File: config.mk
export PLATFORM = ihp-sg13g2
export DESIGN_NAME = nchan_serializer
export DESIGN_NICKNAME = d
export VERILOG_FILES = /design/src/rtl/nchan_serializer.sv
export SDC_FILE = /design/constraint.sdc
export NUM_CORES = 1
export LEC_CHECK = 0
export CELL_PAD_IN_SITES_DETAIL_PLACEMENT = 0
export CELL_PAD_IN_SITES_GLOBAL_PLACEMENT = 1
export CORE_MARGIN = 20
export CORE_UTILIZATION = 55
export CTS_CLUSTER_DIAMETER = 80
export CTS_CLUSTER_SIZE = 7
export DETAILED_ROUTE_END_ITERATION = 6
export DONT_BUFFER_PORTS = 1
export GPL_TIMING_DRIVEN = 0
export PLACE_DENSITY_LB_ADDON = 0.1
export SLEW_MARGIN = 40
export SYNTH_ARGS = -nofsm -noshare
export SYNTH_HDL_FRONTEND = slang
export SYNTH_SLANG_ARGS = --single-unit
File: constraint.sdc
create_clock -name clk -period 5.07 [get_ports clk]
set_input_delay 0.507 -clock clk [delete_from_list [all_inputs] [get_ports clk]]
set_output_delay 0.507 -clock clk [all_outputs]
set_load 0.02 [all_outputs]
File: src/rtl/nchan_serializer.sv
// nchan_serializer: parameterised N-channel, W-bit parallel-to-serial converter.
// A frame (NUM_CH words plus a channel mask) is accepted on the input
// valid/ready handshake. Each enabled channel is then emitted as one beat on
// the output valid/ready handshake, from the lowest enabled channel upwards.
// One extra frame can wait in a holding register, so back-to-back frames
// stream with no bubble between them.
//
// Ports:
//   clk, reset          sole clock (rising edge), async active-high reset
//   in_valid/in_ready   input frame handshake
//   in_data             channel k at bits [k*WIDTH +: WIDTH]
//   ch_mask             per-frame channel enables, sampled with the frame
//   out_valid/out_ready output beat handshake
//   out_data, out_ch    current channel word and its index
//   out_first/out_last  first / last enabled channel of the frame
//   busy                active frame or held frame present
//   frames_sent         count of completed frames (wraps)
module nchan_serializer #(
  parameter int unsigned NUM_CH = 4,
  parameter int unsigned WIDTH  = 8,
  localparam int unsigned CW    = $clog2(NUM_CH)
) (
  input  logic                    clk,
  input  logic                    reset,
  input  logic                    in_valid,
  output logic                    in_ready,
  input  logic [NUM_CH*WIDTH-1:0] in_data,
  input  logic [NUM_CH-1:0]       ch_mask,
  output logic                    out_valid,
  input  logic                    out_ready,
  output logic [WIDTH-1:0]        out_data,
  output logic [CW-1:0]           out_ch,
  output logic                    out_first,
  output logic                    out_last,
  output logic                    busy,
  output logic [15:0]             frames_sent
);

  typedef enum logic [0:0] {StIdle, StSend} state_e;

  state_e                  state_q, state_d;
  logic [NUM_CH*WIDTH-1:0] act_data_q, act_data_d;
  logic [NUM_CH-1:0]       act_mask_q, act_mask_d;
  logic [NUM_CH*WIDTH-1:0] hold_data_q, hold_data_d;
  logic [NUM_CH-1:0]       hold_mask_q, hold_mask_d;
  logic                    hold_full_q, hold_full_d;
  logic [CW-1:0]           ch_q, ch_d;
  logic [15:0]             cnt_q, cnt_d;

  // Index of the lowest set bit (0 if none).
  function automatic logic [CW-1:0] lowest_set(input logic [NUM_CH-1:0] m);
    logic [CW-1:0] r;
    r = '0;
    for (int k = int'(NUM_CH) - 1; k >= 0; k--) begin
      if (m[k]) r = CW'(k);
    end
    return r;
  endfunction

  // Index of the lowest set bit strictly above c (0 if none).
  function automatic logic [CW-1:0] next_set(input logic [NUM_CH-1:0] m,
                                             input logic [CW-1:0] c);
    logic [CW-1:0] r;
    r = '0;
    for (int k = int'(NUM_CH) - 1; k >= 0; k--) begin
      if (m[k] && (k > int'(c))) r = CW'(k);
    end
    return r;
  endfunction

  // True if any bit above c is set.
  function automatic logic any_above(input logic [NUM_CH-1:0] m,
                                     input logic [CW-1:0] c);
    logic r;
    r = 1'b0;
    for (int k = 0; k < int'(NUM_CH); k++) begin
      if (m[k] && (k > int'(c))) r = 1'b1;
    end
    return r;
  endfunction

  logic sending;
  logic is_last;
  logic out_hs;
  logic accept;
  logic acc_live;

  assign sending  = (state_q == StSend);
  assign is_last  = !any_above(act_mask_q, ch_q);
  assign out_hs   = sending && out_ready;
  assign accept   = in_valid && !hold_full_q;
  // Mask-zero frames are consumed by the handshake but never stored.
  assign acc_live = accept && (|ch_mask);

  always_comb begin
    state_d     = state_q;
    act_data_d  = act_data_q;
    act_mask_d  = act_mask_q;
    hold_data_d = hold_data_q;
    hold_mask_d = hold_mask_q;
    hold_full_d = hold_full_q;
    ch_d        = ch_q;
    cnt_d       = cnt_q;

    unique case (state_q)
      StIdle: begin
        if (acc_live) begin
          act_data_d = in_data;
          act_mask_d = ch_mask;
          ch_d       = lowest_set(ch_mask);
          state_d    = StSend;
        end
      end
      StSend: begin
        if (out_hs && is_last) begin
          cnt_d = cnt_q + 16'd1;
          if (hold_full_q) begin
            act_data_d  = hold_data_q;
            act_mask_d  = hold_mask_q;
            ch_d        = lowest_set(hold_mask_q);
            hold_full_d = 1'b0;
          end else if (acc_live) begin
            // Frame ending this cycle frees ACTIVE, so bypass HOLD.
            act_data_d = in_data;
            act_mask_d = ch_mask;
            ch_d       = lowest_set(ch_mask);
          end else begin
            state_d = StIdle;
          end
        end else begin
          if (out_hs) ch_d = next_set(act_mask_q, ch_q);
          if (acc_live) begin
            hold_data_d = in_data;
            hold_mask_d = ch_mask;
            hold_full_d = 1'b1;
          end
        end
      end
      default: state_d = StIdle;
    endcase
  end

  always_ff @(posedge clk or posedge reset) begin
    if (reset) begin
      state_q     <= StIdle;
      act_data_q  <= '0;
      act_mask_q  <= '0;
      hold_data_q <= '0;
      hold_mask_q <= '0;
      hold_full_q <= 1'b0;
      ch_q        <= '0;
      cnt_q       <= '0;
    end else begin
      state_q     <= state_d;
      act_data_q  <= act_data_d;
      act_mask_q  <= act_mask_d;
      hold_data_q <= hold_data_d;
      hold_mask_q <= hold_mask_d;
      hold_full_q <= hold_full_d;
      ch_q        <= ch_d;
      cnt_q       <= cnt_d;
    end
  end

  always_comb begin
    out_data = '0;
    for (int k = 0; k < int'(NUM_CH); k++) begin
      if (ch_q == CW'(k)) out_data = act_data_q[k*WIDTH +: WIDTH];
    end
  end

  assign in_ready    = !hold_full_q;
  assign out_valid   = sending;
  assign out_ch      = ch_q;
  assign out_first   = sending && (ch_q == lowest_set(act_mask_q));
  assign out_last    = sending && is_last;
  assign busy        = sending || hold_full_q;
  assign frames_sent = cnt_q;

endmodule

==> impl_metrics.toml, run 1 <==
[pwr]
intPower_mw = 2.181
swShare_pct = 28.18
power.share.combinational_pct = 33.6
power.total_mw = 3.038
powerDensity_mw_per_mm2 = 341.5
p_seq_share_pct = 52.6
p_clk_share_pct = 13.7
p_switching_mw = 0.8560
ir_drop_uv = 2774
leakagePower_nw = 392.2

[timing]
rsz0062_at_grt = "no"
slew_headroom_pct = 83.63
finalSetupViolCount = 0
worst_pin_slew_ps = 410.5
drv_fanout = 1
skew_ps = 5.012
drv_slew = 0
max_freq_mhz = 479.1
finalCriticalPeriod_ps = 2087
fin_setup_tns_ps = 0
timing.final.crit_share_pct = 41.17
hold_viol_final = 0
timing.final.ws_setup_ps = 2983

[setup_path]
cp-start-kind = "flop"
required_ps = 4560
r2r-start = "out_ch[0]"
cp_max_fo = 8
cp_num_buf_inv = 3
crit_type = "flop to primary output"
path_cells = "buf_8 -> buf_2 -> buf_1 -> mux4_1"
startpoint = "out_ch[0]"
slowest_stage = "mux4_1"
cp.arrival_ps = 1580
r2r-end = "hold_data_q[22]"
r2r_cells = 10
worst_setup_path_end_kind = "primary output"
regToRegSetupSlack_ps = 3060
max_stage_delay_ps = 410
path_delay_family = "buffers and inverters"

[detailed_routing]
drc = 0
avgViaCountPerCell = 6.538
vias = 3060
drt-total-wl_mm = 15.17
drt_iter0_markers = 169
antenna_left = 0
wl_per_cell_um = 32.42
firstDrtPassIters = 4

[final_layout]
syn_to_final_growth_pct = 8.497
diodes = 0
nets = 506
drive_above_1_share_pct = 9.188

[logic_synthesis]
mappedNetlistArea_mm2 = 0.008199
yosysTopAreaCellShare_pct = 54.98
synth-simple-area-share_pct = 10.20
synthTopCellsByCount = "dfrbpq_1, inv_1, o21ai_1, a22oi_1"
synth_compound_area_share_pct = 11.38
synthCells = 408
synth.most_common_cell = "dfrbpq_1"
ys.warnings.count = 1
avgSynthCellArea_um2 = 20.10
ys_ff_latch = 92
synth_cell_types = 32
synth_top_area_cell = "dfrbpq_1"
syn-num-nets = 448
synth-xor-area-share_pct = 3.187
yosys-top-cells-area = "dfrbpq_1, mux2_1, a22oi_1"
yosysSeqAreaShare_pct = 54.98
synth_comb_area_leader = "multiplexers"
synth_ff_type = "dfrbpq_1"
synth_mux_area_share_pct = 11.69

[floorplan]
io_pins = 71
num_rows = 31
die_area_mm2 = 0.02627
die-width_um = 162.1
start_util_pct = 57.39
die_y_um = 162.1
tapCellCount = 0
fp.coreArea_mm2 = 0.01429

[worst_hold_path]
hp-class = "input port to flop"
hp-start = "in_data[21]"
whs_endpoint = "hold_data_q[21]"
worstHoldPathCells = 1

[clock_tree]
clock_path_buffers = 2
clkLatencyLatePin_ps = 340
cts_tree = "built"
cts_root_buf = "buf_4"
cts_setup_buffers = 0
post_cts_resized = 0
path_clk_slew_ps = 40
cts_hold_buf = 0
cts_made_buffers = 17
cts.sinks = 92
h-tree-depth = 4

[placement]
pre_cts_ws_ps = 2951
place_congestion = 0.4947
portBuffers = 0
hpwl_mm = 11.77

[flow_run]
max_cap_violations = 0

[status]
violations = "max-fanout violations"
status = "complete, but fails checks"

[grt]
grtUsageTotal_pct = 8.110
antenna_found_initial = 0
overflow = 0
grt_max_degree = 17
grt_pass1_wl_mm = 23.67
grt_pass1_vias = 3427
-- power groups by stage --
stage / logic, mW / registers (mW) / clock network, mW
final: 1.02 / 1.60 / 0.417
after global routing: 1.12 / 1.62 / 0.451
after CTS: 1.03 / 1.60 / 0.425
after detailed placement: 1.03 / 1.61 / 0
after global placement: 0.957 / 1.61 / 0
after floorplan: 0.795 / 1.56 / 0
-- cell usage in the layout (no fill, tap or decap), drive strengths merged, types with 4 or more instances in the layout --
cell type,n
nor2,12
nand2,10
mux4,8
xnor2,16
nand2b,37
nand3,7
mux2,36
buf,82
a221oi,4
a21oi,5
a22oi,38
nand4,5
dfrbpq,92
and2,5
o21ai,44
nor3,7
inv,49
-- area by class of cell --
| cell class | count | area (um^2) |
|---|---|---|
| plain buffers | 26 | 457.2 |
| clock inverters | 4 | 21.77 |
| inverters | 45 | 244.9 |
| multi-input cells | 245 | 2990 |
| clock buffers | 17 | 391.9 |
| flip-flops and latches | 92 | 4507 |
| fillers | 720 | 5391 |
| repair buffers | 39 | 283.0 |
-- flip-flops by register name, indices dropped and copies added (netlist names) --
signal and cells:
act_data_q 32, frames_sent 16, out_valid 1, hold_full_q 1, hold_mask_q 4, out_ch 2, hold_data_q 32, act_mask_q 4
-- metal layers --
| metal | GRT usage [%] | routed length (um) | vias to the layer above |
|---|---|---|---|
| Metal4 | 0.01745 | 339 | 0 |
| Metal3 | 13.47 | 7067 | 53 |
| Metal2 | 19.67 | 7765 | 1391 |
| Metal1 | - | - | 1616 |
| Metal5 | 0 | 0 | - |
-- metrics by stage --
step | hold WS (ps) | instance area, um^2 | util (%) | instances
4_1_cts | 280.2 | 8896 | 62.27 | 468
5_1_grt | 265.9 | 8896 | 62.27 | 468
2_1_floorplan | 273.7 | 8199 | - | 408
3_3_place_gp | 284.6 | 8199 | 57.39 | 408
6_report | 297.0 | 8896 | 62.27 | 468
3_5_place_dp | 288.0 | 8482 | 59.37 | 447
-- kinds of logic (layout without fill, tap and decap cells) --
| group | Yosys count | count (layout) |
|---|---|---|
| AOI/OAI and AO/OA | 92 | 92 |
| DFF | 92 | 92 |
| and+or+nand+nor | 91 | 91 |
| buffers and inverters | 71 | 131 |
| muxes | 44 | 44 |
| xor gates and xnor gates | 18 | 18 |
-- how the worst max path moves through the flow --
stage / endpoint / slack [ps] / cells after the start
after detailed placement: hold_data_q[22] / 2950 / 9
after floorplan: act_data_q[0] / 2770 / 1
final: out_data[6] / 2980 / 4
after CTS: out_data[2] / 2940 / 4
after global routing: out_data[2] / 2890 / 4
after global placement: hold_data_q[0] / 2210 / 1
Power figures use the tool's default switching activity.
==> run 2, diff against run 1 <==
- CORE_UTILIZATION: 55 -> 46
- clock period: 5.07 -> 1.8 ns (I/O delays scaled with it)
==> impl_metrics.toml, run 2 (synthesized netlist as in run 1, its figures left out) <==
[clock_tree]
clkLatencyLatePin_ps = 340
cts_made_buffers = 17
cts_tree = "built"
cts_root_buf = "buf_4"
path_clk_slew_ps = 30
cts.sinks = 92
h-tree-depth = 4
clock_path_buffers = 2

[placement]
portBuffers = 0
pre_cts_ws_ps = -254.3
place_congestion = 0.5239
hpwl_mm = 12.37

[timing]
drv_fanout = 1
worst_pin_slew_ps = 355.8
finalSetupViolCount = 0
fin_setup_tns_ps = 0
timing.final.crit_share_pct = 90.14
skew_ps = 7.499
drv_slew = 0
hold_viol_final = 0
timing.final.ws_setup_ps = 177.4
finalCriticalPeriod_ps = 1623
slew_headroom_pct = 85.81
rsz0062_at_grt = "no"
max_freq_mhz = 616.3

[pwr]
powerDensity_mw_per_mm2 = 907.1
ir_drop_uv = 8689
leakagePower_nw = 543.5

[final_layout]
layout_commonest_cell = "dfrbpq_1"
nets = 543
layout.cells.most_common_list = "dfrbpq_1, inv_1, o21ai_1"
drive_above_1_share_pct = 10.30
diodes = 0
syn_to_final_growth_pct = 16.13

[floorplan]
io_pins = 71
start_util_pct = 47.98
num_rows = 34
die-width_um = 173.5
die_y_um = 173.5
fp.coreArea_mm2 = 0.01709
tapCellCount = 0
die_area_mm2 = 0.03011

[detailed_routing]
drc = 0
wl_per_cell_um = 32.52
vias = 3267
avgViaCountPerCell = 6.469
drt-total-wl_mm = 16.42
antenna_left = 0
drt_iter0_markers = 140
firstDrtPassIters = 4

[setup_path]
worst_setup_path_end_kind = "flop"
crit_end = "act_mask_q[1]"
startpoint = "hold_full_q"
cp_max_fo = 8
regToRegSetupSlack_ps = 180
r2r-start = "hold_full_q"
required_ps = 2000
r2r-end = "act_mask_q[1]"
crit_type = "flop to flop"
cp.arrival_ps = 1820
cp-start-kind = "flop"
r2r_cells = 10

[grt]
grt_pass1_vias = 3499
overflow = 0
grt_pass1_wl_mm = 25.42
grtUsageTotal_pct = 7.547
antenna_found_initial = 0
grt_max_degree = 17

[status]
violations = "max-fanout violations"
status = "complete, but fails checks"

[worst_hold_path]
hp-class = "input port to flop"
hp-start = "out_ready"

[flow_run]
max_cap_violations = 0
==> run 2: cell types whose count changed in the layout (fill, tap and decap cells not counted), sizes merged <==
| cell | before | now |
|---|---|---|
| dlygate4sd3 | 0 | 37 |
==> run 2: worst min path at each step <==
stage          cells after the start  slack (ps)             end
4_1_cts                            2          10       out_ch[1]
5_1_grt                            2          10       out_ch[1]
6_report                           2          20       out_ch[1]
3_3_place_gp                       2         290  act_data_q[24]
2_1_floorplan                      2         270  act_data_q[10]
3_5_place_dp                       2         290  act_data_q[24]
==> run 2: stage by stage <==
step | instances | hold WS, ps | util, % | cell area (um^2) | power [mW]
finish | 505 | 21.68 | 55.72 | 9522 | 8.638
global route | 505 | 9.832 | 55.72 | 9522 | 9.099
CTS | 503 | 12.87 | 55.52 | 9488 | 8.690
detailed placement | 446 | 287.6 | 49.61 | 8477 | 7.435
global placement | 408 | 287.3 | 47.99 | 8201 | 7.251
floorplan | 408 | 273.7 | - | 8201 | 6.617
==> run 2: layout make-up <==
type                       instances  area [um^2]
clock inverter                     4        21.77
buffer                            26        457.2
timing repair buffer              76        907.2
sequential                        92         4507
inverter                          45        246.8
clock buffer                      17        391.9
fill                             905         7566
multi-input combinational        245         2990
==> run 2: repair_timing <==
item	4_1_cts	5_1_grt
hold endpoints to repair	36	1
pin swaps	0	2
gates resized for setup	5	4
hold buffers	36	1
setup endpoints to repair	30	49
setup buffers	0	1
==> run 2: critical path: stages (launching register included) <==
cell and delay, ps:
dfrbpq_1 230, nor2b_2 120, nor2b_1 170, buf_2 120, buf_2 140, o21ai_1 90, buf_4 90, buf_2 140
buf_8 110, buf_1 150, a22oi_1 120
==> run 2: routing by layer <==
layer | vias up | wire length, um | GRT usage, %
Metal1 | 1690 | - | -
Metal3 | 41 | 7858 | 12.68
Metal4 | 0 | 255 | 0
Metal5 | - | 0 | 0
Metal2 | 1536 | 8307 | 18.10
==> run 2: power breakdown <==
| part | internal, mW | switching [mW] |
|---|---|---|
| Sequential | 4.05 | 0.443 |
| Combinational | 1.47 | 1.49 |
| Clock | 0.677 | 0.506 |
| Total | 6.20 | 2.44 |
==> run 3, diff against run 2 <==
- CORE_UTILIZATION: 46 -> 51
- clock period: 1.8 -> 1.65 ns (I/O delays scaled with it)
==> impl_metrics.toml, run 3 (synthesized netlist as in run 1, its figures left out) <==
[detailed_routing]
wl_metal4_um = 420
drt-total-wl_mm = 16.04
wl_metal2_mm = 8.752
antenna_left = 0
drt_iter0_markers = 166
vias = 3272
wl_metal3_mm = 6.868
firstDrtPassIters = 4
wl_per_cell_um = 31.09
avgViaCountPerCell = 6.341
drc = 0

[final_layout]
layout.cells.most_common_list = "dfrbpq_1, inv_1, o21ai_1"
drive_above_1_share_pct = 11.24
fillers = 746
finalNonFillerCells = 516
diodes = 0
nets = 554
syn_to_final_growth_pct = 17.84
post-route-util_pct = 63.27
fin_area_mm2 = 0.009662
layout_commonest_cell = "dfrbpq_1"

[floorplan]
start_util_pct = 53.70
tapCellCount = 0
io_pins = 71
die-width_um = 166.8
die_y_um = 166.8
die_area_mm2 = 0.02782
num_rows = 32
fp.coreArea_mm2 = 0.01527

[timing]
timing.final.crit_share_pct = 94.11
worst_pin_slew_ps = 322.8
hold_ws_ps = 11.69
timing.final.ws_setup_ps = 97.11
skew_ps = 3.678
slew_headroom_pct = 87.12
drv_fanout = 1
max_freq_mhz = 644.0
finalSetupViolCount = 0
fin_setup_tns_ps = 0
drv_slew = 0
hold_viol_final = 0
finalCriticalPeriod_ps = 1553

[grt]
grt_max_degree = 17
grt_pass1_vias = 3481
antenna_found_initial = 0
grtUsageTotal_pct = 7.888
overflow = 0
grt_pass1_wl_mm = 24.18

[clock_tree]
h-tree-depth = 4
clkLatencyLatePin_ps = 340
cts.sinks = 92
cts_root_buf = "buf_4"
cts_tree = "built"
clock_path_buffers = 2
path_clk_slew_ps = 30
cts_made_buffers = 17

[worst_hold_path]
hp-class = "input port to flop"
worstHoldPathCells = 3

[placement]
dp.cells = 446
place_congestion = 0.5244
portBuffers = 0
post_dp_cell_area_mm2 = 0.008477
hpwl_mm = 11.87
pre_cts_ws_ps = -446.8

[status]
violations = "max-fanout violations"
status = "complete, but fails checks"

[setup_path]
worst_setup_path_end_kind = "flop"
cp_max_fo = 8
cp-start-kind = "flop"
r2r_cells = 12
crit_type = "flop to flop"
cp.arrival_ps = 1780
required_ps = 1880
regToRegSetupSlack_ps = 100

[pwr]
power.total_mw = 9.460
ir_drop_uv = 10910
leakagePower_nw = 422.9
powerDensity_mw_per_mm2 = 979.1

[flow_run]
max_cap_violations = 0
==> run 3: changes by cell type in the layout (fill, tap and decap cells not counted), sizes merged <==
| cell | change |
|---|---|
| dlygate4sd3 | +3 |
| buf | +8 |
==> run 3: worst max-delay path: stages (launching register included) <==
cell and delay (ps):
dfrbpq_2 220, buf_8 90, nand2b_2 110, a21oi_2 70, o21ai_1 130, buf_1 100, buf_1 70, nor2_2 60
buf_8 90, buf_8 100, buf_16 80, buf_2 130, mux2_1 180
==> run 3: layer usage <==
layer	share of wire (%)	vias to the layer above	global-route usage, %
Metal5	0	-	0
Metal4	2.6	0	0.1290
Metal3	43	50	11.85
Metal2	55	1506	20.59
Metal1	-	1716	-
==> run 3: layout make-up <==
cell class	count	area, um^2	share of cell area, %
plain buffers	26	457.2	4.732
clock buffers	17	391.9	4.056
clock inverters	4	21.77	0.2254
inverters	45	246.8	2.554
multi-input cells	245	2994	30.99
flip-flops and latches	92	4511	46.69
repair buffers	87	1040	10.76
==> run 3: path summary, 6_finish.rpt <==
check	startpoint	end
worst max register to register	out_ch[0]	hold_data_q[6]
min in group asynchronous	reset	hold_data_q[22]
max in group asynchronous	reset	hold_mask_q[1]
worst min-delay path	in_data[13]	act_data_q[13]
worst min register to register	act_data_q[13]	act_data_q[13]
worst max-delay path	out_ch[0]	hold_data_q[6]
==> run 3: where the power goes <==
part	switching (mW)	total [mW]	internal, mW
combinational	1.60	3.27	1.67
clock	0.551	1.29	0.740
sequential	0.474	4.90	4.43
total	2.63	9.46	6.83
==> run 3: what timing repair did <==
item	4_1_cts	5_1_grt
cloned	0	0
hold buffers	37	3
setup buffers	3	5
setup endpoints to repair	68	48
pin swaps	2	1
gates resized for setup	10	8
hold endpoints to repair	37	3
